==> src/rtl/i4001_rom_arbiter_pkg.sv <==
// ---------------------------------------------------------------------------
// i4001_rom_arbiter_pkg
//   Shared definitions for the MCS-4 ROM store arbiter and its round-robin
//   helper.
//   - ROM_ADDR_W / ROM_DATA_W : ROM address ({chip[3:0], byte[7:0]}) and word
//                               widths.
//   - ROM_NUM_PORTS           : default number of i4001 read requesters.
//   - issue_e                 : what the arbiter puts on the BRAM port in a
//                               given cycle.
//   - rr_wrap_inc()           : modulo-n increment used to move the
//                               round-robin pointer past the last winner.
// ---------------------------------------------------------------------------
package i4001_rom_arbiter_pkg;

  localparam int ROM_ADDR_W    = 12;
  localparam int ROM_DATA_W    = 8;
  localparam int ROM_NUM_PORTS = 4;

  typedef enum logic [1:0] {
    ISSUE_IDLE  = 2'd0,
    ISSUE_WRITE = 2'd1,
    ISSUE_READ  = 2'd2
  } issue_e;

  function automatic int rr_wrap_inc(input int idx, input int n);
    if (idx + 1 >= n) begin
      return 0;
    end
    return idx + 1;
  endfunction

endpackage

==> src/rtl/mcs4_rr_arbiter.sv <==
// ---------------------------------------------------------------------------
// mcs4_rr_arbiter
//   Purely combinational round-robin arbiter. Searches the request vector
//   starting at the pointer position and wrapping around; the first asserted
//   request wins. Shared between the ROM and RAM arbiters.
// Ports:
//   req    in   N       request vector
//   ptr    in   IDX_W   highest-priority position for this cycle
//   grant  out  N       one-hot grant (all zero when no request)
//   idx    out  IDX_W   index of the granted request (0 when none)
//   any    out  1       at least one request is asserted
// ---------------------------------------------------------------------------
module mcs4_rr_arbiter #(
  parameter int N     = 4,
  parameter int IDX_W = 2
) (
  input  logic [N-1:0]     req,
  input  logic [IDX_W-1:0] ptr,
  output logic [N-1:0]     grant,
  output logic [IDX_W-1:0] idx,
  output logic             any
);

  int               cand;
  logic [IDX_W-1:0] cand_idx;

  always_comb begin
    grant    = '0;
    idx      = '0;
    any      = 1'b0;
    cand     = 0;
    cand_idx = '0;
    for (int i = 0; i < N; i++) begin
      // Candidate position i steps after the pointer, wrapped into 0..N-1.
      cand     = (int'(ptr) + i) % N;
      cand_idx = IDX_W'(cand);
      if (!any && req[cand_idx]) begin
        any             = 1'b1;
        grant[cand_idx] = 1'b1;
        idx             = cand_idx;
      end
    end
  end

endmodule

==> src/rtl/i4001_rom_arbiter.sv <==
// ---------------------------------------------------------------------------
// i4001_rom_arbiter
//   Shares one synchronous single-port BRAM (the ROM store) among NUM_PORTS
//   i4001 fetch requesters plus a write-only loader. The loader always wins;
//   reads are served round-robin, one issue per cycle, one cycle BRAM
//   latency, fully pipelined.
// Ports:
//   sysclk     in   1                  clock, rising edge
//   poc_n      in   1                  asynchronous active-low reset
//   rd_req     in   NUM_PORTS          per-port 1-cycle request pulse
//   rd_addr    in   NUM_PORTS*ADDR_W   per-port address, sampled with rd_req
//   rd_valid   out  NUM_PORTS          1-cycle pulse: rd_data slice updated
//   rd_data    out  NUM_PORTS*DATA_W   per-port read data, held afterwards
//   rd_busy    out  NUM_PORTS          request pending or in flight
//   ld_req     in   1                  loader write request (level)
//   ld_addr    in   ADDR_W             loader write address
//   ld_data    in   DATA_W             loader write data
//   ld_ack     out  1                  write registered onto the BRAM port
//   bram_en    out  1                  BRAM enable (registered)
//   bram_we    out  1                  BRAM write enable (registered)
//   bram_addr  out  ADDR_W             BRAM address (registered)
//   bram_din   out  DATA_W             BRAM write data (registered)
//   bram_dout  in   DATA_W             BRAM read data, 1 cycle after bram_en
// ---------------------------------------------------------------------------
module i4001_rom_arbiter
  import i4001_rom_arbiter_pkg::*;
#(
  parameter int NUM_PORTS = ROM_NUM_PORTS,
  parameter int ADDR_W    = ROM_ADDR_W,
  parameter int DATA_W    = ROM_DATA_W
) (
  input  logic                        sysclk,
  input  logic                        poc_n,
  input  logic [NUM_PORTS-1:0]        rd_req,
  input  logic [NUM_PORTS*ADDR_W-1:0] rd_addr,
  output logic [NUM_PORTS-1:0]        rd_valid,
  output logic [NUM_PORTS*DATA_W-1:0] rd_data,
  output logic [NUM_PORTS-1:0]        rd_busy,
  input  logic                        ld_req,
  input  logic [ADDR_W-1:0]           ld_addr,
  input  logic [DATA_W-1:0]           ld_data,
  output logic                        ld_ack,
  output logic                        bram_en,
  output logic                        bram_we,
  output logic [ADDR_W-1:0]           bram_addr,
  output logic [DATA_W-1:0]           bram_din,
  input  logic [DATA_W-1:0]           bram_dout
);

  localparam int PTR_W = $clog2(NUM_PORTS);

  // Per-port request state
  logic [NUM_PORTS-1:0] pending_reg, pending_next;
  logic [NUM_PORTS-1:0] inflight_reg, inflight_next;
  logic [NUM_PORTS-1:0] valid_reg;
  logic [ADDR_W-1:0]    addr_reg [NUM_PORTS];
  logic [DATA_W-1:0]    hold_reg [NUM_PORTS];
  logic [PTR_W-1:0]     rr_ptr_reg, rr_ptr_next;

  // BRAM port registers
  logic                 bram_en_reg, bram_we_reg, ld_ack_reg;
  logic [ADDR_W-1:0]    bram_addr_reg;
  logic [DATA_W-1:0]    bram_din_reg;

  // Arbitration
  logic [NUM_PORTS-1:0] grant;
  logic [PTR_W-1:0]     grant_idx;
  logic                 grant_any;
  logic [ADDR_W-1:0]    issue_addr;
  issue_e               issue;

  mcs4_rr_arbiter #(
    .N     (NUM_PORTS),
    .IDX_W (PTR_W)
  ) u_rr (
    .req   (pending_reg),
    .ptr   (rr_ptr_reg),
    .grant (grant),
    .idx   (grant_idx),
    .any   (grant_any)
  );

  // One-hot AND-OR select of the winner's latched address.
  always_comb begin
    issue_addr = '0;
    for (int i = 0; i < NUM_PORTS; i++) begin
      if (grant[i]) begin
        issue_addr = issue_addr | addr_reg[i];
      end
    end
  end

  always_comb begin
    issue         = ISSUE_IDLE;
    pending_next  = pending_reg;
    inflight_next = '0;
    rr_ptr_next   = rr_ptr_reg;
    if (ld_req) begin
      // Loader stalls all reads; pending requests simply wait.
      issue = ISSUE_WRITE;
    end else if (grant_any) begin
      issue         = ISSUE_READ;
      pending_next  = pending_reg & ~grant;
      inflight_next = grant;
      rr_ptr_next   = PTR_W'(rr_wrap_inc(int'(grant_idx), NUM_PORTS));
    end
    // A new pulse is applied after the issue clear, so a pulse arriving while
    // the port's previous request is being issued or completing becomes a
    // fresh pending request instead of being lost.
    pending_next = pending_next | rd_req;
  end

  always_ff @(posedge sysclk or negedge poc_n) begin
    if (!poc_n) begin
      pending_reg  <= '0;
      inflight_reg <= '0;
      valid_reg    <= '0;
      rr_ptr_reg   <= '0;
      for (int i = 0; i < NUM_PORTS; i++) begin
        addr_reg[i] <= '0;
        hold_reg[i] <= '0;
      end
    end else begin
      pending_reg  <= pending_next;
      inflight_reg <= inflight_next;
      // The read issued last cycle has its data on bram_dout now.
      valid_reg    <= inflight_reg;
      rr_ptr_reg   <= rr_ptr_next;
      for (int i = 0; i < NUM_PORTS; i++) begin
        if (rd_req[i]) begin
          addr_reg[i] <= rd_addr[i*ADDR_W +: ADDR_W];
        end
        if (valid_reg[i]) begin
          hold_reg[i] <= bram_dout;
        end
      end
    end
  end

  always_ff @(posedge sysclk or negedge poc_n) begin
    if (!poc_n) begin
      bram_en_reg   <= 1'b0;
      bram_we_reg   <= 1'b0;
      bram_addr_reg <= '0;
      bram_din_reg  <= '0;
      ld_ack_reg    <= 1'b0;
    end else begin
      ld_ack_reg <= (issue == ISSUE_WRITE);
      case (issue)
        ISSUE_WRITE: begin
          bram_en_reg   <= 1'b1;
          bram_we_reg   <= 1'b1;
          bram_addr_reg <= ld_addr;
          bram_din_reg  <= ld_data;
        end
        ISSUE_READ: begin
          bram_en_reg   <= 1'b1;
          bram_we_reg   <= 1'b0;
          bram_addr_reg <= issue_addr;
        end
        default: begin
          bram_en_reg <= 1'b0;
          bram_we_reg <= 1'b0;
        end
      endcase
    end
  end

  // During the completion cycle the slice shows the BRAM output directly;
  // afterwards the captured copy holds it until the next completion.
  genvar gi;
  generate
    for (gi = 0; gi < NUM_PORTS; gi++) begin : g_port
      assign rd_data[gi*DATA_W +: DATA_W] = valid_reg[gi] ? bram_dout : hold_reg[gi];
    end
  endgenerate

  assign rd_valid  = valid_reg;
  assign rd_busy   = pending_reg | inflight_reg;
  assign ld_ack    = ld_ack_reg;
  assign bram_en   = bram_en_reg;
  assign bram_we   = bram_we_reg;
  assign bram_addr = bram_addr_reg;
  assign bram_din  = bram_din_reg;

endmodule
==> config.mk <==
export PLATFORM = ihp-sg13g2
export DESIGN_NAME = i4001_rom_arbiter
export DESIGN_NICKNAME = d
export VERILOG_FILES = /design/src/rtl/i4001_rom_arbiter_pkg.sv /design/src/rtl/mcs4_rr_arbiter.sv /design/src/rtl/i4001_rom_arbiter.sv
export SDC_FILE = /design/constraint.sdc
export NUM_CORES = 1
export LEC_CHECK = 0
export BUFFER_PORTS_ARGS = -buffer_cell sg13g2_buf_2
export CORE_ASPECT_RATIO = 1.4
export CORE_MARGIN = 30
export CORE_UTILIZATION = 45
export CTS_CLUSTER_SIZE = 8
export DETAILED_ROUTE_END_ITERATION = 7
export PLACE_DENSITY = 0.77
export SLEW_MARGIN = 20
export SYNTH_ARGS = -nofsm -noshare
export SYNTH_HDL_FRONTEND = slang
export SYNTH_SLANG_ARGS = --single-unit
export TNS_END_PERCENT = 1
==> constraint.sdc <==
create_clock -name sysclk -period 1.6 [get_ports sysclk]
set_clock_uncertainty 0.1 [all_clocks]
set_input_delay 0.08 -clock sysclk [delete_from_list [all_inputs] [get_ports sysclk]]
set_output_delay 0.08 -clock sysclk [all_outputs]
set_load 0.02 [all_outputs]
==> reports/qor.yml, run 1 <==
ys_dominant_reg_cell: "dfrbpq_1"
initial_core_util_pct: 46.3
drc: 0
fin_cells: 711
rsz0062_at_grt: "false"
crit_arrival_ns: 1.54
drv_cap: 0
antenna_found_initial: 0
cts_tree: "built"
synth.avg_cell_area_sq_um: 23.7
setup_violations: 0
antenna_cells: 0
grt_usage_pct: 8.25
grt_pass1_wl_microns: 36200
finalSetupTns_ns: 0
cp.required_ns: 1.72
synth_cells: 376
cts_buffer_depth: 3
drtIter0Drc: 269
yosysMostFrequentCell: "dfrbpq_1"
leakagePower_nw: 514
relSlewSlack_pct: 88.0
tightest_slew_ns: 0.302
layout_min_cycle_time_ns: 1.42
p_clk_share_pct: 34.6
place_congestion: 0.559
yosysWarnings: 1
finalMaxSlewViolations: 0
synth.distinct_cells: 23
die_h_microns: 227
status: "finished with violations"
avgViaCountPerCell: 6.10
fill_cells: 734
internal_power_mw: 9.10
comb_power_share_pct: 22.3
nets: 784
std_cell_rows: 43
place_inst: 549
firstDrtPassIters: 4
fanout_violations: 1
max_freq_mhz: 706
hold_violations: 0
place_area_sq_um: 10400
min_path_type: "flop to flop"
yosys-top-cells-count: "dfrbpq_1 (116), mux2_1 (89), o21ai_1 (47), a22oi_1 (25), buf_1 (16)"
clock_latency_ns: 0.36
synth_area_leaders: "dfrbpq_1 (64%), mux2_1 (18%), o21ai_1 (4.8%), a22oi_1 (3.0%), a221oi_1 (2.1%)"
syn_area_sq_um: 8920
vias: 4337
ys_seq_elements: 116
min_period_over_period_pct: 88.5
die_area_sq_um: 40500
synth.top_cell.area_share_pct: 63.7
wirelength_microns: 25000
num_io_pins: 146
design_area_sq_um: 13600
clkSinkCount: 116
final_core_util_pct: 70.6
ys_seq_area_share_pct: 63.7
dp_hpwl_microns: 17200
io_buffers: 145
drive_gt1_share_pct: 27.8
nWellTaps: 0
clkSlewWorstSetupHoldPaths_ns: 0.02
switchingPower_mw: 2.88
syn_nets: 459
seqPwrFrac_pct: 43.1
grt_max_degree: 17
h-tree-depth: 5
failed_checks: "max-fanout violations"
ant_nets: 0
yosys.area.top_type: "dfrbpq_1"
largest_register_ff_count: 48
coreArea_sq_um: 19300
path_class: "flop to flop"
p_sw_share_pct: 24.1
cts-buffers-inserted: 49
dieWidth_microns: 179
cts_setup_buffers: 0
power.density_nw_per_um2: 881
ir_worst_vdd_uv: 16900
crit_path_end_kind: "flop"
first_global_vias: 4535
area_growth_syn_to_layout_pct: 52.5
avgRoutedWirePerCell_microns: 35.2
grt_overflow_total: 0
root_buffer: "buf_8"
critPathMaxFanout: 8
cp-start-kind: "flop"
-- placed cells by master, fill, tap and decap left out --
cell	instances
nor2b_2	1
buf_8	33
inv_1	22
or2_1	6
a221oi_1	13
nor2b_1	2
and2_1	14
buf_2	145
dfrbpq_1	116
nor3_1	1
o21ai_1	47
buf_16	16
nor2_1	3
nor2_2	1
nand2_1	15
a21oi_1	3
inv_2	1
buf_1	53
nand3_1	1
mux2_1	89
a21oi_2	1
a22oi_1	25
nand2b_1	2
dlygate4sd3_1	101
-- layout make-up --
| class | instances | area [sq um] | share of cell area, % |
|---|---|---|---|
| Sequential cell | 116 | 5680 | 41.8 |
| Clock buffer | 49 | 1500 | 11.1 |
| Multi-Input combinational cell | 224 | 2930 | 21.6 |
| Inverter | 11 | 61.7 | 0.454 |
| Clock inverter | 12 | 65.3 | 0.480 |
| Timing Repair Buffer | 299 | 3350 | 24.6 |
-- worst paths after layout --
kind / to / slack, ns / from / cells after the start
setup / recovery: bram_addr[7] / 0.18 / rr_ptr_reg[1] / 6
hold / removal: rd_valid[2] / 0.1 / inflight_reg[2] / 0
setup reg to reg: bram_addr[7] / 0.18 / rr_ptr_reg[1] / 6
hold reg to reg: rd_valid[2] / 0.1 / inflight_reg[2] / 0
max in group asynchronous: bram_addr[9] / 0.61 / poc_n / 4
min in group asynchronous: hold_reg[21] / 0.25 / poc_n / 2
-- what timing repair did --
item | in CTS | in global routing
hold endpoints to repair | 110 | 0
hold buffers | 101 | 0
resized for setup | 0 | 0
-- through the flow --
| stage | total power, mW | hold slack, ns | setup slack [ns] |
|---|---|---|---|
| 2_1_floorplan | 6.62 | 0.0122 | 0.573 |
| 3_3_place_gp | 7.54 | 0.0931 | 0.351 |
| 3_5_place_dp | 7.63 | 0.0937 | 0.277 |
| 4_1_cts | 12.0 | 0.0929 | 0.215 |
| 5_1_grt | 12.4 | 0.0982 | 0.0950 |
| 6_report | 12.0 | 0.0967 | 0.185 |
-- worst max-delay path: stages (launching register included) --
cell      delay [ns]
dfrbpq_1        0.19
buf_1           0.16
o21ai_1         0.10
a21oi_1         0.23
buf_1           0.25
a221oi_1        0.13
a22oi_1         0.11
-- layer usage --
metal	routed length (microns)	vias to the layer above	share of wire [%]	track usage, %
Metal5	0	-	0	0
Metal4	1180	0	4.7	0.630
Metal3	10200	151	41	11.6
Metal2	13700	2062	55	21.9
Metal1	-	2124	-	-
-- cell families after synthesis --
family / after synthesis / synth area share [%]
compound gates: 89 / 10.4
buf+inv: 36 / 3.36
flops: 116 / 63.7
mux: 89 / 18.1
simple gates: 46 / 4.38
-- power by group through the flow --
stage	Combinational, mW	Sequential (mW)	Clock, mW
final	2.68	5.16	4.14
after floorplan	1.43	5.19	0
after CTS	2.66	5.16	4.16
after detailed placement	2.45	5.18	0
after global placement	2.39	5.15	0
after global routing	2.88	5.21	4.33
Note: power is estimated with default switching activity, not from simulation.
==> run 2: changes to the inputs <==
==> constraint.sdc (replaced) <==
create_clock -name sysclk -period 1.6 [get_ports sysclk]
set_clock_uncertainty 0.1 [all_clocks]
set_input_delay 0.08 -clock sysclk [delete_from_list [all_inputs] [get_ports sysclk]]
set_output_delay 0.08 -clock sysclk [all_outputs]
set_load 0.005 [all_outputs]
==> run 2 against run 1 <==
  * Combinational power decreased by 15%
  * Worst hold slack got worse by 0.0019 ns
  * Global-route usage increased by 0.065 points
  * Highest routed layer is now Metal5
  * Non-clock buffer count unchanged
  * The flow still finishes with violations (max-fanout violations)
  * Largest power group unchanged
==> reports/qor.yml, run 2 (synthesis results as in run 1) <==
status: "finished with violations"
failed_checks: "max-fanout violations"
relSlewSlack_pct: 87.7  # -0.30 points
vias: 4412  # +1.7%
dpl_worst_slack_ns: 0.279  # +0.00198 ns
final_core_util_pct: 70.6  # unchanged
crit_path_end_kind: "flop"
nWellTaps: 0  # unchanged
ff2ff_setup_slack_ns: 0.23  # +0.05 ns
finalSetupTns_ns: 0  # unchanged
cp-start-kind: "flop"
min_path_type: "flop to flop"
coreArea_sq_um: 19300  # unchanged
dp_hpwl_microns: 17300  # +0.42%
die_area_sq_um: 40500  # unchanged
design_area_sq_um: 13600  # unchanged
drtIter0Drc: 282  # +4.8%
clkSlewWorstSetupHoldPaths_ns: 0.02  # about the same
first_global_vias: 4555  # +0.44%
antenna_found_initial: 0  # unchanged
critPathMaxFanout: 8  # unchanged
root_buffer: "buf_8"
grt_pass1_wl_microns: 36800  # +1.5%
avgViaCountPerCell: 6.21  # +1.7%
io_buffers: 145  # unchanged
hold_violations: 0  # unchanged
layout_min_cycle_time_ns: 1.37  # -0.0487 ns
metal4WireLength_microns: 1150  # -3.2%
ant_nets: 0  # unchanged
cts_setup_buffers: 0  # unchanged
grt_max_degree: 17  # unchanged
crit_arrival_ns: 1.50  # -0.04 ns
cp.required_ns: 1.73  # about the same
fin_ws_ns: 0.233  # +0.0487 ns
max_freq_mhz: 732  # +3.6%
ir_worst_vdd_uv: 10700  # -37%
dieWidth_microns: 179  # unchanged
cp-endpoint: "bram_addr[6]"
leakagePower_nw: 510  # -0.85%
path_class: "flop to flop"
cts_tree: "built"
setup_violations: 0  # unchanged
drv_cap: 0  # unchanged
avgRoutedWirePerCell_microns: 35.1  # -0.18%
area_growth_syn_to_layout_pct: 52.5  # unchanged
grt_usage_pct: 8.32  # +0.065 points
firstDrtPassIters: 4  # unchanged
place_area_sq_um: 10400  # unchanged
reg2reg_depth: 6  # unchanged
layout_common_cells: "buf_2 (145), dfrbpq_1 (116), dlygate4sd3_1 (101), mux2_1 (89), buf_1 (53)"
std_cell_rows: 43  # unchanged
cts_buffer_depth: 3  # unchanged
cts_resized: 0  # unchanged
tightest_slew_ns: 0.309  # +0.00760 ns
worstSetupStartpoint: "rr_ptr_reg[1]"
place_congestion: 0.559  # about the same
wirelength_microns: 25000  # -0.18%
metal3WireLength_microns: 10200  # +0.18%
h-tree-depth: 5  # unchanged
fanout_violations: 1  # unchanged
antenna_cells: 0  # unchanged
largest_register_ff_count: 48  # unchanged
clkSinkCount: 116  # unchanged
drive_gt1_share_pct: 27.8  # unchanged
nets: 784  # unchanged
die_h_microns: 227  # unchanged
finalMaxSlewViolations: 0  # unchanged
final_common_cell: "buf_2"
grt_overflow_total: 0  # unchanged
rr_startpoint: "rr_ptr_reg[1]"
rr_endpoint: "bram_addr[6]"
rsz0062_at_grt: "false"
wl_metal2_microns: 13600  # -0.22%
drc: 0  # unchanged
num_io_pins: 146  # unchanged
power.density_nw_per_um2: 852  # -3.3%
initial_core_util_pct: 46.3  # unchanged
hold_ws_ns: 0.0949  # -0.00186 ns
clock_latency_ns: 0.37  # about the same
cts-buffers-inserted: 49  # unchanged
min_period_over_period_pct: 85.4  # -3.0 points
## run 2: cell counts in the layout (fill, tap and decap cells not counted)
Identical to the previous run, type by type.
## run 2: cell type report
class                   instances  area (sq um)
inverters                      11          61.7
clock inverters                12          65.3
multi-input cells             224          2930
repair buffers                299          3350
fillers                       762          5670
flip-flops and latches        116          5680
clock buffers                  49          1500
## run 2: per-layer routing
metal   up-vias  global-route usage (%)  part of all wire (%)
Metal4        3                   0.185                   4.6
Metal3      161                    11.9                    41
Metal2     2118                    22.2                    55
Metal1     2130                       -                     -
Metal5        -                       0                 0.024
## run 2: per-stage QoR
stage	power (mW)	cells
floorplan	6.25	376
finish	11.6	711
CTS	11.6	711
global placement	7.17	549
global route	12.0	711
detailed placement	7.26	549
## run 2: worst min path at each step
| stage | to | slack (ns) | start | depth (start not counted) |
|---|---|---|---|---|
| 2_1_floorplan | bram_we | 0.01 | ld_req | 0 |
| 3_3_place_gp | rd_valid[0] | 0.09 | inflight_reg[0] | 0 |
| 3_5_place_dp | rd_valid[3] | 0.1 | inflight_reg[3] | 0 |
| 4_1_cts | rd_valid[3] | 0.09 | inflight_reg[3] | 0 |
| 5_1_grt | rd_valid[3] | 0.08 | inflight_reg[3] | 0 |
| 6_report | rd_valid[3] | 0.09 | inflight_reg[3] | 0 |
## run 2: critical path, cell delays in order (launching register included)
cell	delay, ns
dfrbpq_1	0.19
buf_1	0.16
o21ai_1	0.11
a21oi_1	0.23
buf_1	0.24
a221oi_1	0.12
a22oi_1	0.09
## run 2: repair_timing
action	in CTS	in global routing
hold endpoints to repair	109	0
setup endpoints to repair	0	0
hold buffers	101	0
## run 2: report_power, final
part | internal, mW | total [mW] | switching [mW]
Combinational | 1.19 | 2.28 | 1.10
Clock | 2.98 | 4.14 | 1.16
Sequential | 4.92 | 5.16 | 0.238
